[src/rtl/sii_niu_inbound_rcv.sv]
// SII-side receiver for NIU inbound DMA headers/payload with queue occupancy and credit return.
// Define SII_NIU_PARITY_CHK_EN to build the per-lane even-parity checker; otherwise rcv_perr is tied 0.
module sii_niu_inbound_rcv #(
  parameter int OQ_DEPTH = 16,
  parameter int BQ_DEPTH = 4
) (
  input  logic         iol2clk,
  input  logic         rst_l,
  input  logic         niu_sii_hdr_vld,
  input  logic         niu_sii_reqbypass,
  input  logic         niu_sii_datareq,
  input  logic         niu_sii_datareq16,
  input  logic [127:0] niu_sii_data,
  input  logic [7:0]   niu_sii_parity,
  input  logic [15:0]  niu_sii_be,
  input  logic         oq_deq,
  input  logic         bq_deq,
  output logic         sii_niu_oqdq,
  output logic         sii_niu_bqdq,
  output logic         rcv_vld,
  output logic         rcv_byp,
  output logic         rcv_sop,
  output logic         rcv_eop,
  output logic [127:0] rcv_data,
  output logic [15:0]  rcv_be,
  output logic         rcv_perr,
  output logic         err_proto,
  output logic         err_ovf
);

  localparam int OQW = $clog2(OQ_DEPTH + 1);
  localparam int BQW = $clog2(BQ_DEPTH + 1);

  typedef enum logic {IDLE, PAYLOAD} state_t;

  state_t         state, state_nxt;
  logic [1:0]     beats_left, beats_left_nxt;
  logic           cur_byp, cur_byp_nxt;
  logic           cur_drop, cur_drop_nxt;
  logic [OQW-1:0] oq_cnt;
  logic [BQW-1:0] bq_cnt;

  logic        oq_full, bq_full, tgt_full;
  logic        oq_inc, bq_inc, oq_dec, bq_dec;
  logic        fwd_vld, fwd_byp, fwd_sop, fwd_eop;
  logic [15:0] fwd_be;
  logic        proto_nxt, ovf_nxt, perr_nxt;

  assign oq_full  = (oq_cnt == OQW'(OQ_DEPTH));
  assign bq_full  = (bq_cnt == BQW'(BQ_DEPTH));
  assign tgt_full = niu_sii_reqbypass ? bq_full : oq_full;
  assign oq_dec   = oq_deq && (oq_cnt != '0);
  assign bq_dec   = bq_deq && (bq_cnt != '0);

  // Header classification and beat sequencing; a dropped transaction still walks its beats.
  always_comb begin
    state_nxt      = state;
    beats_left_nxt = beats_left;
    cur_byp_nxt    = cur_byp;
    cur_drop_nxt   = cur_drop;
    fwd_vld        = 1'b0;
    fwd_byp        = 1'b0;
    fwd_sop        = 1'b0;
    fwd_eop        = 1'b0;
    fwd_be         = '0;
    proto_nxt      = 1'b0;
    ovf_nxt        = 1'b0;
    oq_inc         = 1'b0;
    bq_inc         = 1'b0;
    case (state)
      IDLE: begin
        if (niu_sii_hdr_vld) begin
          ovf_nxt      = tgt_full;
          oq_inc       = !niu_sii_reqbypass && !tgt_full;
          bq_inc       = niu_sii_reqbypass && !tgt_full;
          fwd_vld      = !tgt_full;
          fwd_byp      = niu_sii_reqbypass;
          fwd_sop      = 1'b1;
          fwd_be       = niu_sii_be;
          cur_byp_nxt  = niu_sii_reqbypass;
          cur_drop_nxt = tgt_full;
          if (niu_sii_datareq16) begin
            state_nxt      = PAYLOAD;
            beats_left_nxt = 2'd0;
          end else if (niu_sii_datareq) begin
            state_nxt      = PAYLOAD;
            beats_left_nxt = 2'd3;
          end else begin
            fwd_eop = 1'b1;
          end
        end
      end
      PAYLOAD: begin
        fwd_vld   = !cur_drop;
        fwd_byp   = cur_byp;
        fwd_eop   = (beats_left == 2'd0);
        proto_nxt = niu_sii_hdr_vld;
        if (beats_left == 2'd0) begin
          state_nxt = IDLE;
        end else begin
          beats_left_nxt = beats_left - 2'd1;
        end
      end
      default: state_nxt = IDLE;
    endcase
  end

`ifdef SII_NIU_PARITY_CHK_EN
  logic [7:0] lane_err;

  always_comb begin
    lane_err = '0;
    for (int i = 0; i < 8; i++) begin
      lane_err[i] = (^niu_sii_data[16*i +: 16]) ^ niu_sii_parity[i];
    end
    perr_nxt = fwd_vld && (|lane_err);
  end
`else
  logic parity_unused;

  assign parity_unused = ^niu_sii_parity;
  assign perr_nxt      = 1'b0;
`endif

  always_ff @(posedge iol2clk or negedge rst_l) begin
    if (!rst_l) begin
      state      <= IDLE;
      beats_left <= 2'd0;
      cur_byp    <= 1'b0;
      cur_drop   <= 1'b0;
    end else begin
      state      <= state_nxt;
      beats_left <= beats_left_nxt;
      cur_byp    <= cur_byp_nxt;
      cur_drop   <= cur_drop_nxt;
    end
  end

  // Simultaneous enqueue and dequeue on the same queue leave the count unchanged.
  always_ff @(posedge iol2clk or negedge rst_l) begin
    if (!rst_l) begin
      oq_cnt <= '0;
      bq_cnt <= '0;
    end else begin
      if (oq_inc && !oq_dec) begin
        oq_cnt <= oq_cnt + 1'b1;
      end else if (!oq_inc && oq_dec) begin
        oq_cnt <= oq_cnt - 1'b1;
      end
      if (bq_inc && !bq_dec) begin
        bq_cnt <= bq_cnt + 1'b1;
      end else if (!bq_inc && bq_dec) begin
        bq_cnt <= bq_cnt - 1'b1;
      end
    end
  end

  always_ff @(posedge iol2clk or negedge rst_l) begin
    if (!rst_l) begin
      sii_niu_oqdq <= 1'b0;
      sii_niu_bqdq <= 1'b0;
      rcv_vld      <= 1'b0;
      rcv_byp      <= 1'b0;
      rcv_sop      <= 1'b0;
      rcv_eop      <= 1'b0;
      rcv_data     <= '0;
      rcv_be       <= '0;
      rcv_perr     <= 1'b0;
      err_proto    <= 1'b0;
      err_ovf      <= 1'b0;
    end else begin
      sii_niu_oqdq <= oq_dec;
      sii_niu_bqdq <= bq_dec;
      rcv_vld      <= fwd_vld;
      rcv_byp      <= fwd_vld && fwd_byp;
      rcv_sop      <= fwd_vld && fwd_sop;
      rcv_eop      <= fwd_vld && fwd_eop;
      rcv_data     <= fwd_vld ? niu_sii_data : '0;
      rcv_be       <= fwd_vld ? fwd_be : '0;
      rcv_perr     <= perr_nxt;
      err_proto    <= proto_nxt;
      err_ovf      <= ovf_nxt;
    end
  end

endmodule

[config.mk]
export PLATFORM = asap7
export DESIGN_NAME = sii_niu_inbound_rcv
export DESIGN_NICKNAME = d
export VERILOG_FILES = /design/src/rtl/sii_niu_inbound_rcv.sv
export SDC_FILE = /design/constraint.sdc
export NUM_CORES = 1
export LEC_CHECK = 0
export BUFFER_PORTS_ARGS = -buffer_cell BUFx3_ASAP7_75t_R
export CORE_MARGIN = 1
export CORE_UTILIZATION = 50
export CORNER = TC
export DETAILED_ROUTE_END_ITERATION = 12
export HOLD_SLACK_MARGIN = 5.0
export PLACE_DENSITY = 0.84
export SLEW_MARGIN = 20
export SYNTH_ARGS = -nofsm -noshare
export SYNTH_HDL_FRONTEND = slang
export SYNTH_SLANG_ARGS = --single-unit
[constraint.sdc]
# times in ps, capacitances in fF
create_clock -name iol2clk -period 410 [get_ports iol2clk]
set_input_delay 41 -clock iol2clk [delete_from_list [all_inputs] [get_ports iol2clk]]
set_output_delay 41 -clock iol2clk [all_outputs]
set_load 5 [all_outputs]
Word level (Yosys, flattened, before mapping)
Cells that the tools add are included.

word-level totals
  output and inout bits = 153
  bits of input ports = 160
  bits in registers = 165
  logic and storage cells = 88

cells by class
  bitwise operators = 1
  eq/ne operators = 5
  reductions and logical operators = 25
  $add $sub $neg = 5
  muxes and demuxes = 36

operator list
  kind                   number
  $mux W128              1
  $mux W16               3
  $mux W1                19
  $logic_and A1 B1 Y1    11
  $mux W5                2
  $mux W2                4
  $pmux W1 S2            4
  $logic_not A1 Y1       7
  $mux W3                2
  $add A5 B1 Y5 const B  1
  $eq A5 B5 Y1 const B   1
  $reduce_bool A5 Y1     1
  $sub A5 B1 Y5 const B  1
  $ne A2 B2 Y1 const B   2
  $pmux W2 S2            1
  $reduce_bool A2 Y1     2
  $add A3 B1 Y3 const B  1
  $eq A3 B3 Y1 const B   1
  $ne A3 B3 Y1 const B   1
  $reduce_and A3 Y1      1
  $reduce_bool A3 Y1     1
  $sub A3 B1 Y3 const B  1
  $logic_not A2 Y1       1
  $reduce_and A2 Y1      1
  other kinds (2)        2

Longest topological paths before layout
Gate-level depths: netlist of run 1.

  word-level depth = 10
  mapped depth = 10
  mapped depth without buffers = 9

Worst setup path before layout of run 1
OpenSTA, ideal clock, no wires.

  kind = register -> register
  start point = register oq_cnt[0]
  end point = register oq_cnt[3]
  period minus slack after synthesis = 358.9 ps
  path buffers = 0
  arrival = 340.0 ps
  setup time = 18.9 ps
  cell stages (with the launch flop) = 10
  setup slack = 51.1 ps
  required time = 391.1 ps
  path through = DFFASRHQNx1 AND4x1 AOI211x1 NAND2x1 INVx2 MAJx2 FAx1 NOR3x1 AO21x1 XNOR2x2

between the ends
  cells in the longest elaborated chain, start to end = 9
  elaborated cells between the ends (all ways) = 17
  those cells by class = add/sub (2); eq/ne (1); mux (5); reduce/logical (9)

RTL lines
  element                              line  RTL
  start: declaration                   40    logic [OQW-1:0] oq_cnt;
  start signal: assignment             146   oq_cnt <= oq_cnt + 1'b1;
  start signal: assignment             148   oq_cnt <= oq_cnt - 1'b1;
  $eq A5 B5 Y1                         49    assign oq_full = (oq_cnt == OQW'(OQ_DEPTH));
  $mux W1                              51    assign tgt_full = niu_sii_reqbypass ? bq_full : oq_full;
  $logic_not A1 Y1                     74    oq_inc = !niu_sii_reqbypass && !tgt_full;
  $logic_and A1 B1 Y1                  74
  $mux W1                              72    if (niu_sii_hdr_vld) begin
  $mux W1                              70    case (state)
  $logic_not A1 Y1                     147   end else if (!oq_inc && oq_dec) begin
  $logic_and A1 B1 Y1                  147
  $reduce_bool A2 Y1 (no source line)  -

Parallel ways exist; a longest one is shown, timed or not. The select of a mux whose other input is x is not followed.
A chain may end at the register's enable or synchronous reset.

Worst setup path in the final report of run 1
  start point = register oq_cnt[1]
  end point = register oq_cnt[3]

The elaborated chain is that of the path after synthesis.

==> results.tsv, run 1 <==
metric	value	unit
status	finished clean	
Die W	15.97	um
initial DRC count	201	
Distinct cells, synth	32	
Clock Sinks	165	
Yosys reg bits	165	
Fmax	2.666	GHz
hpwl dp	1613	um
Mapped Cells	555	
Synth Cell Area	97.54	um2
Setup-failing EPs final	0	
CP max FO	4	
Max VDD drop	5.597	mV
share of the synthesized area in the top cell type	64.13	%
Worst Skew	6.990	ps
CTS Hold Bufs	230	
Worst Hold Class	in2reg	
Die Ht	15.97	um
CTS H-tree lvls	4	
PwrDens	13720	mW/mm2
Yosys Warn Count	1	
Num CTS Buffers	17	
# diodes	0	
routability cong.	0.5441	
number of vias in the routed layout	8892	
ys flop type	DFFASRHQNx1	
Seq/Total Area, Yosys	64.13	%
Setup Buffers After CTS	0	
final cycle utilization of the critical path	91.50	%
post-layout util	87.04	%
share of cells above drive strength 1	62.83	%
largest net degree at the start of global routing	68	
Area Overhead vs Synth	71.20	%
grt ovf	0	
Clk Latency, worst-skew pair	85	ps
WP data arrival	440	ps
Synth async-reset ratio	100.0	%
buffer depth of the longest clock path	2	
Core Box Area	191.8	um2
RSZ-0062 raised after global routing	no	
leakage power	131.5	nW
Setup TNS	0	ps
max_cap viols	0	
DR pass1 iterations	4	
Vias/cell	5.759	
vias in the first global route	7729	
first-pass GRT wire length	4102	um
critical path class	reg2reg	
CTS tree	built	
PostCTS Resize Cnt	0	
top cells by area, synth	DFFASRHQNx1 64%, AND2x4 13%, INVx1 7.4%	
final hold violations	0	
FP Rows	51	
Final #Nets	1590	
starting density of the core	50.84	%
Final Max Slew Viols	0	
routed len/inst	2.134	um
Worst setup EP type	register	
Antenna Nets Post-Route	0	
overall global routing resource usage	12.79	%
# DRC	0	
IO Port Bufs	303	
Tot Pwr	2.291	mW
root buf cell	BUFx4	
Req. time, crit path	475	ps
cell taking the most area after synthesis	DFFASRHQNx1	
syn avg cell area	0.1757	um2
Tmin final	375.2	ps
clock-pin transition on the worst setup and hold timing paths	18	ps
Slew @ Worst Pin	244.9	ps
startpoint types	register	
Rel. slew slack	23.46	%
Die ar.	254.9	um2
Routed WL	3295	um
IO Pins	313	
[placed cells by master (no fill, tap or decap), types with 2 or more instances in the layout]
cell type       n
AND3x1          3
TIEHIx1       165
INVx5           3
NAND2x1         6
OR4x1           2
CKINVDCx5p33    2
AND4x1          2
BUFx6f          3
BUFx10         18
OA211x2         3
OR3x1           2
OA21x2          3
AOI21x1         4
DFFASRHQNx1   165
BUFx4           2
BUFx2         400
AND2x4         90
XNOR2x2         5
INVx1         166
CKINVDCx6p67    2
NOR2x1          4
AO32x1          2
OAI21x1         3
BUFx3         305
INVx6           4
AO21x1          7
AND2x2         58
[state kept, by name (all words and copies together) (netlist names), 2 cells and up]
name / count
rcv_be: 16
oq_cnt: 5
rcv_data: 128
bq_cnt: 3
beats_left: 2
[per-layer routing]
metal | vias to the layer above | track usage [%] | wire, um
M1 | 3118 | - | -
M4 | 197 | 6.926 | 496
M2 | 4632 | 23.22 | 823
M6 | 0 | 0 | 0
M5 | 0 | 5.447 | 187
M3 | 945 | 27.26 | 1788
M7 | - | 0 | 0
[per-stage QoR]
stage | hold WS [ps] | setup slack [ps] | cell area (um2) | instances
6_report | 8.589 | 34.84 | 167.0 | 1544
5_1_grt | 3.925 | 20.90 | 167.0 | 1544
4_1_cts | -26.97 | 37.44 | 154.7 | 1375
3_5_place_dp | 59.70 | 43.18 | 131.9 | 1113
3_3_place_gp | 58.99 | 48.03 | 131.9 | 1113
2_1_floorplan | 19.84 | 51.11 | 104.7 | 719
[worst max-delay path, stage by stage (launching register included)]
cell	delay (ps)
DFFASRHQNx1	73
AND4x1	49
AOI211x1	43
NAND2x1	32
INVx2	20
MAJx2	33
FAx1	31
NOR3x1	19
AO21x1	27
XNOR2x2	28
[logic make-up (layout without fill, tap and decap cells)]
logic type	Yosys count	count (layout)	synth area share, %
compound gates	25	25	2.795
flops	165	165	64.13
simple gates	170	170	20.82
xor+xnor	6	6	1.001
fa+ha+maj	2	2	0.3438
buf+inv	185	908	10.82
other cells	2	166	0.08969
[cell type report]
type / count / area, um2
Multi-Input combinational cell: 203 / 24.35
Sequential cell: 165 / 62.55
Fill cell: 592 / 24.86
Clock inverter: 12 / 2.202
Inverter: 167 / 7.319
Tie cell: 166 / 7.261
Timing Repair Buffer: 709 / 56.51
Tap cell: 102 / 2.974
Clock buffer: 20 / 3.820
[synthesized netlist by cell type (2+ instances only)]
library cell  instances
INVx1               166
DFFASRHQNx1         165
AND2x4               90
AND2x2               58
BUFx12f              10
AO21x1                7
BUFx2                 6
NAND2x1               6
XNOR2x2               5
AOI21x1               4
NOR2x1                4
AND3x1                3
OA211x2               3
OA21x2                3
OAI21x1               3
AND4x1                2
AO32x1                2
BUFx3                 2
OR3x1                 2
OR4x1                 2
[path summary, 6_finish.rpt]
| kind | startpoint | slack, ps | end | cells after the start |
|---|---|---|---|---|
| min in group asynchronous | rst_l | 17 | rcv_data[95] | 4 |
| min reg2reg | cur_drop | 59 | cur_drop | 1 |
| min | niu_sii_data[0] | 9 | rcv_data[0] | 4 |
| max in group asynchronous | rst_l | 287 | rcv_data[111] | 4 |
| max reg2reg | oq_cnt[1] | 35 | oq_cnt[3] | 9 |
| max | oq_cnt[1] | 35 | oq_cnt[3] | 9 |
[power by group]
| group | internal (mW) | switching (mW) |
|---|---|---|
| combinational | 0.534 | 0.630 |
| clock | 0.211 | 0.208 |
| sequential | 0.635 | 0.0723 |
| total | 1.38 | 0.910 |
(Power assumes the default switching activity.)
==> run 2: changes to the inputs <==
--- a/config.mk
+++ b/config.mk
@@ -12,6 +12,7 @@
 export DETAILED_ROUTE_END_ITERATION = 12
 export HOLD_SLACK_MARGIN = 5.0
 export PLACE_DENSITY = 0.84
+export RECOVER_POWER = 25
 export SLEW_MARGIN = 20
 export SYNTH_ARGS = -nofsm -noshare
 export SYNTH_HDL_FRONTEND = slang
==> run 2 against run 1 <==
Against the previous run:
- clock skew about the same
- global-route usage unchanged
- clock power about the same
- wire length increased by 0.15%
- highest routed layer unchanged
==> results.tsv, run 2 (same netlist as run 1, synthesis figures left out) <==
metric	value	unit	change
RSZ-0062 raised after global routing	no		
commonest non-fill, non-tap cell in the layout	BUFx2		
Fill cells	596		+0.68%
Worst setup EP type	register		
max FFs per register	128		unchanged
root buf cell	BUFx4		
clock share of power	18.3	%	about the same
Worst R2R Setup Slack	35	ps	about the same
Core Box Area	191.8	um2	unchanged
Setup Buffers After CTS	0		unchanged
Reg with most FFs	rcv_data		
CTS H-tree lvls	4		unchanged
starting density of the core	50.84	%	unchanged
leakage power	131.2	nW	-0.21%
share of cells above drive strength 1	62.83	%	unchanged
Slew @ Worst Pin	305.0	ps	+60.04 ps
initial DRC count	185		-8.0%
largest net degree at the start of global routing	68		unchanged
CTS Hold Bufs	230		unchanged
CP max stage delay	73	ps	about the same
Fmax	2.667	GHz	about the same
# DRC	0		unchanged
Vias/cell	5.747		-0.21%
max_cap viols	0		unchanged
worst flop-to-flop path endpoint	oq_cnt[3]		
# diodes	0		unchanged
Worst Hold Class	in2reg		
Final Max Slew Viols	0		unchanged
status	finished clean		
commonest non-fill, non-tap cells in the layout	402 x BUFx2, 305 x BUFx3, 166 x INVx1		
Area Overhead vs Synth	71.05	%	about the same
Logic pwr share	50.8	%	about the same
IO Port Bufs	303		unchanged
Num CTS Buffers	17		unchanged
WP data arrival	440	ps	about the same
CTS tree	built		
Antenna Nets Post-Route	0		unchanged
final cycle utilization of the critical path	91.45	%	about the same
launching point of the worst reg2reg path	oq_cnt[1]		
vias in the first global route	7729		unchanged
PwrDens	13730	mW/mm2	about the same
number of vias in the routed layout	8873		-0.21%
DR pass1 iterations	4		unchanged
Final #Nets	1590		unchanged
Setup-failing EPs final	0		unchanged
buffer depth of the longest clock path	2		unchanged
Worst Hold Launch	niu_sii_data[0]		
routed len/inst	2.137	um	+0.15%
Non-Filler Instances	1544		unchanged
Routed WL	3300	um	+0.15%
startpoint types	register		
Max VDD drop	5.597	mV	about the same
hpwl dp	1613	um	unchanged
largest registers	rcv_data (128), rcv_be (16), oq_cnt (5)		
first-pass GRT wire length	4102	um	unchanged
Tmin final	375.0	ps	-0.1982 ps
Rel. slew slack	4.694	%	-19 points
reg2reg path depth	9		unchanged
critical path class	reg2reg		
CP max stage cell	DFFASRHQNx1		
sequential group share of total power	30.9	%	about the same
Net Sw Power	0.9105	mW	about the same
Switching Share	39.74	%	about the same
Clock Sinks	165		unchanged
Int Power	1.380	mW	about the same
Hold Path Stages	4		unchanged
Req. time, crit path	476	ps	about the same
CP Cell Sequence	AND4x1 > AOI211x1 > NAND2x1 > INVx2 > MAJx2 > FAx1 > NOR3x1 > AO21x1 > XNOR2x2		
PostCTS Resize Cnt	0		unchanged
Clk Latency, worst-skew pair	85	ps	about the same
Die W	15.97	um	unchanged
Die ar.	254.9	um2	unchanged
Cells after DPL	1113		unchanged
final hold violations	0		unchanged
IO Pins	313		unchanged
routability cong.	0.5441		unchanged
grt ovf	0		unchanged
overall global routing resource usage	12.79	%	unchanged
Die Ht	15.97	um	unchanged
clock-pin transition on the worst setup and hold timing paths	18	ps	about the same
Worst Skew	6.976	ps	-0.01384 ps
Hold EP	rcv_data[0]		
CP max FO	4		unchanged
FP Rows	51		unchanged
Setup TNS	0	ps	unchanged
[run 2: area by class of cell]
class	count	area (um2)	area share, %
inverters	167	7.319	4.387
clock inverters	12	2.202	1.320
multi-input cells	203	24.35	14.59
repair buffers	709	56.37	33.78
clock buffers	20	3.820	2.290
flip-flops and latches	165	62.55	37.49
tie cells	166	7.261	4.352
well taps	102	2.974	1.783
[run 2: per-stage QoR]
| stage | utilization [%] | total power [mW] | setup slack (ps) | hold WS (ps) | cell area, um2 |
|---|---|---|---|---|---|
| CTS | 80.62 | 2.209 | 37.44 | -26.97 | 154.7 |
| detailed placement | 68.74 | 1.765 | 43.18 | 59.70 | 131.9 |
| global placement | 68.74 | 1.752 | 48.03 | 58.99 | 131.9 |
| global route | 86.97 | 2.341 | 20.90 | 3.925 | 166.8 |
| floorplan | - | 1.521 | 51.11 | 19.84 | 104.7 |
| finish | 86.97 | 2.291 | 35.04 | 8.242 | 166.8 |
[run 2: how the worst max path moves through the flow]
stage	from	cells past startpoint	slack, ps	end
after CTS	oq_cnt[1]	9	37	oq_cnt[3]
after detailed placement	oq_cnt[1]	9	43	oq_cnt[3]
after global routing	oq_cnt[1]	9	21	oq_cnt[3]
final	oq_cnt[1]	9	35	oq_cnt[3]
after global placement	oq_cnt[1]	9	48	oq_cnt[3]
after floorplan	oq_cnt[0]	9	51	oq_cnt[3]
[run 2: worst max-delay path: cells and delay by family (launching register included)]
kind	cells	cell delay, ps
fa+ha+maj	2	64
buf+inv	1	20
compound gates	2	70
xor+xnor	1	28
flops	1	73
simple gates	3	99
[run 2: power groups by stage]
stage	Sequential [mW]	Combinational, mW	Clock [mW]
global route	0.713	1.19	0.433
floorplan	0.700	0.821	0
CTS	0.696	1.10	0.416
global placement	0.702	1.05	0
finish	0.708	1.16	0.419
detailed placement	0.706	1.06	0
[run 2: metal layers]
layer	global-route usage (%)	wire length [um]
M4	6.926	497
M5	5.447	185
M6	0	0
M3	27.26	1787
M7	0	0
M2	23.22	831
==> run 3: changes to the inputs <==
--- a/config.mk
+++ b/config.mk
@@ -11,8 +11,7 @@
 export CORNER = TC
 export DETAILED_ROUTE_END_ITERATION = 12
 export HOLD_SLACK_MARGIN = 5.0
-export PLACE_DENSITY = 0.84
-export RECOVER_POWER = 25
+export PLACE_DENSITY = 0.82
 export SLEW_MARGIN = 20
 export SYNTH_ARGS = -nofsm -noshare
 export SYNTH_HDL_FRONTEND = slang
==> run 3 against run 2 <==
Against the previous run:
- clock-buffer cell count is 1 higher
- largest cell class unchanged
- via count is 2.8% lower
- final cell count is 2.1% lower
- critical path type unchanged
- largest power group unchanged
- fmax hardly changed
- worst hold slack hardly changed
==> results.tsv, run 3 (same netlist as run 1, synthesis figures left out) <==
metric	value	unit	change
vias in the first global route	7638		-1.2%
starting density of the core	50.84	%	unchanged
Vias/cell	5.707		-0.70%
CTS tree	built		
Worst Skew	6.246	ps	-0.7301 ps
Fmax	2.669	GHz	about the same
CP Cell Sequence	AND4x1 > AOI211x1 > NAND2x1 > INVx2 > MAJx2 > FAx1 > NOR3x1 > AO21x1 > XNOR2x2		
root buf cell	BUFx4		
Logic pwr share	51.7	%	+0.9 points
clock-pin transition on the worst setup and hold timing paths	18	ps	about the same
# DRC	0		unchanged
final cycle utilization of the critical path	91.39	%	about the same
largest net degree at the start of global routing	73		+7.4%
Die W	15.97	um	unchanged
FF+latch area	62.55	um2	unchanged
Worst Hold Class	in2reg		
routed len/inst	2.076	um	-2.9%
Clk Latency, worst-skew pair	84	ps	about the same
IO Pins	313		unchanged
number of vias in the routed layout	8623		-2.8%
Fill cells	611		+2.5%
PwrDens	13770	mW/mm2	+0.27%
Tmin final	374.7	ps	-0.2651 ps
Tot Pwr	2.254	mW	-1.6%
CP max stage delay	74	ps	+2 ps
DR pass1 iterations	4		unchanged
Cells after DPL	1118		+0.45%
Max VDD drop	5.539	mV	-1.0%
status	finished clean		
Net Sw Power	0.8859	mW	-2.7%
sequential group share of total power	31.3	%	+0.4 points
PostCTS Resize Cnt	0		unchanged
share of cells above drive strength 1	61.96	%	-0.87 points
Area Overhead vs Synth	67.82	%	
FP Rows	51		unchanged
Final #Nets	1557		-2.1%
cell area after layout	163.7	um2	-1.9%
Req. time, crit path	478	ps	+2 ps
Slew @ Worst Pin	191.3	ps	-113.7 ps
overall global routing resource usage	12.41	%	-0.38 points
RSZ-0062 raised after global routing	no		
Core Box Area	191.8	um2	unchanged
Final Max Slew Viols	0		unchanged
Rel. slew slack	40.21	%	+36 points
largest registers	rcv_data (128), rcv_be (16), oq_cnt (5)		
first-pass GRT wire length	3977	um	-3.0%
dpl ws	42.94	ps	-0.2375 ps
post-layout util	85.32	%	-1.6 points
Die Ht	15.97	um	unchanged
IO Port Bufs	303		unchanged
Switching Share	39.31	%	-0.43 points
placed cell area	132.5	um2	+0.51%
max_cap viols	0		unchanged
post-route setup slack	35.30	ps	+0.2651 ps
Routed WL	3137	um	-4.9%
commonest non-fill, non-tap cell in the layout	BUFx2		
CP max FO	4		unchanged
Multi-input gate area	24.35	um2	unchanged
startpoint types	register		
final hold violations	0		unchanged
WP data arrival	442	ps	+2 ps
initial DRC count	192		+3.8%
Num CTS Buffers	17		unchanged
Die ar.	254.9	um2	unchanged
buffer depth of the longest clock path	2		unchanged
Clock Sinks	165		unchanged
grt ovf	0		unchanged
Non-Filler Instances	1511		-2.1%
Setup-failing EPs final	0		unchanged
clock share of power	17.0	%	-1.3 points
Worst setup EP type	register		
CTS H-tree lvls	4		unchanged
# diodes	0		unchanged
CP max stage cell	DFFASRHQNx1		
hpwl dp	1625	um	+0.76%
hold slack	8.239	ps	-0.002720 ps
Setup TNS	0	ps	unchanged
Int Power	1.368	mW	-0.92%
max FFs per register	128		unchanged
Antenna Nets Post-Route	0		unchanged
routability cong.	0.5420		-0.39%
commonest non-fill, non-tap cells in the layout	365 x BUFx2, 310 x BUFx3, 166 x INVx1		
Reg with most FFs	rcv_data		
critical path class	reg2reg		
leakage power	128.6	nW	-2.0%
[run 3: cell types whose count changed in the layout (fill, tap and decap cells not counted), sizes merged]
| cell | before | now |
|---|---|---|
| INV | 175 | 177 |
| BUF | 729 | 697 |
| CKINVDC | 4 | 1 |
[run 3: timing repair]
item                       in CTS  in global routing
setup endpoints to repair       0                  0
hold endpoints to repair      224                144
setup buffers                   0                  0
hold buffers                  231                130
[run 3: routing by layer]
metal / vias up / global-route usage [%] / wire length (um)
M1: 3051 / - / -
M2: 4479 / 22.98 / 815
M3: 900 / 26.48 / 1652
M4: 193 / 6.442 / 490
M5: 0 / 5.023 / 179
M6: 0 / 0 / 0
M7: - / 0 / 0
[run 3: path summary, 6_finish.rpt]
check	start	to	slack (ps)	depth (start not counted)
min in group asynchronous	rst_l	rcv_data[109]	11	3
max in group asynchronous	rst_l	rcv_data[57]	261	4
min	niu_sii_data[1]	rcv_data[1]	8	4
max	oq_cnt[1]	oq_cnt[3]	35	9
max reg2reg	oq_cnt[1]	oq_cnt[3]	35	9
min reg2reg	cur_drop	cur_drop	60	1
[run 3: critical path, delay by kind of cell, from the launching register on]
family / cells / cell delay (ps)
AOI/OAI and AO/OA: 2 / 70
and+or+nand+nor: 3 / 100
DFF: 1 / 74
xor gates and xnor gates: 1 / 29
buffers and inverters: 1 / 20
adders and majority gates: 2 / 64
[run 3: cell type report]
class                   instances  share of cell area, %
well taps                     102                  1.817
clock buffers                  21                  2.236
flip-flops and latches        165                  38.21
inverters                     167                  4.471
tie cells                     166                  4.436
multi-input cells             203                  14.87
repair buffers                676                  33.24
clock inverters                11                 0.7126
[run 3: power groups by stage]
stage / combinational [mW] / clock [mW] / sequential (mW)
floorplan: 0.821 / 0 / 0.700
global placement: 1.07 / 0 / 0.702
detailed placement: 1.08 / 0 / 0.705
CTS: 1.12 / 0.379 / 0.696
global route: 1.20 / 0.397 / 0.712
finish: 1.17 / 0.382 / 0.705
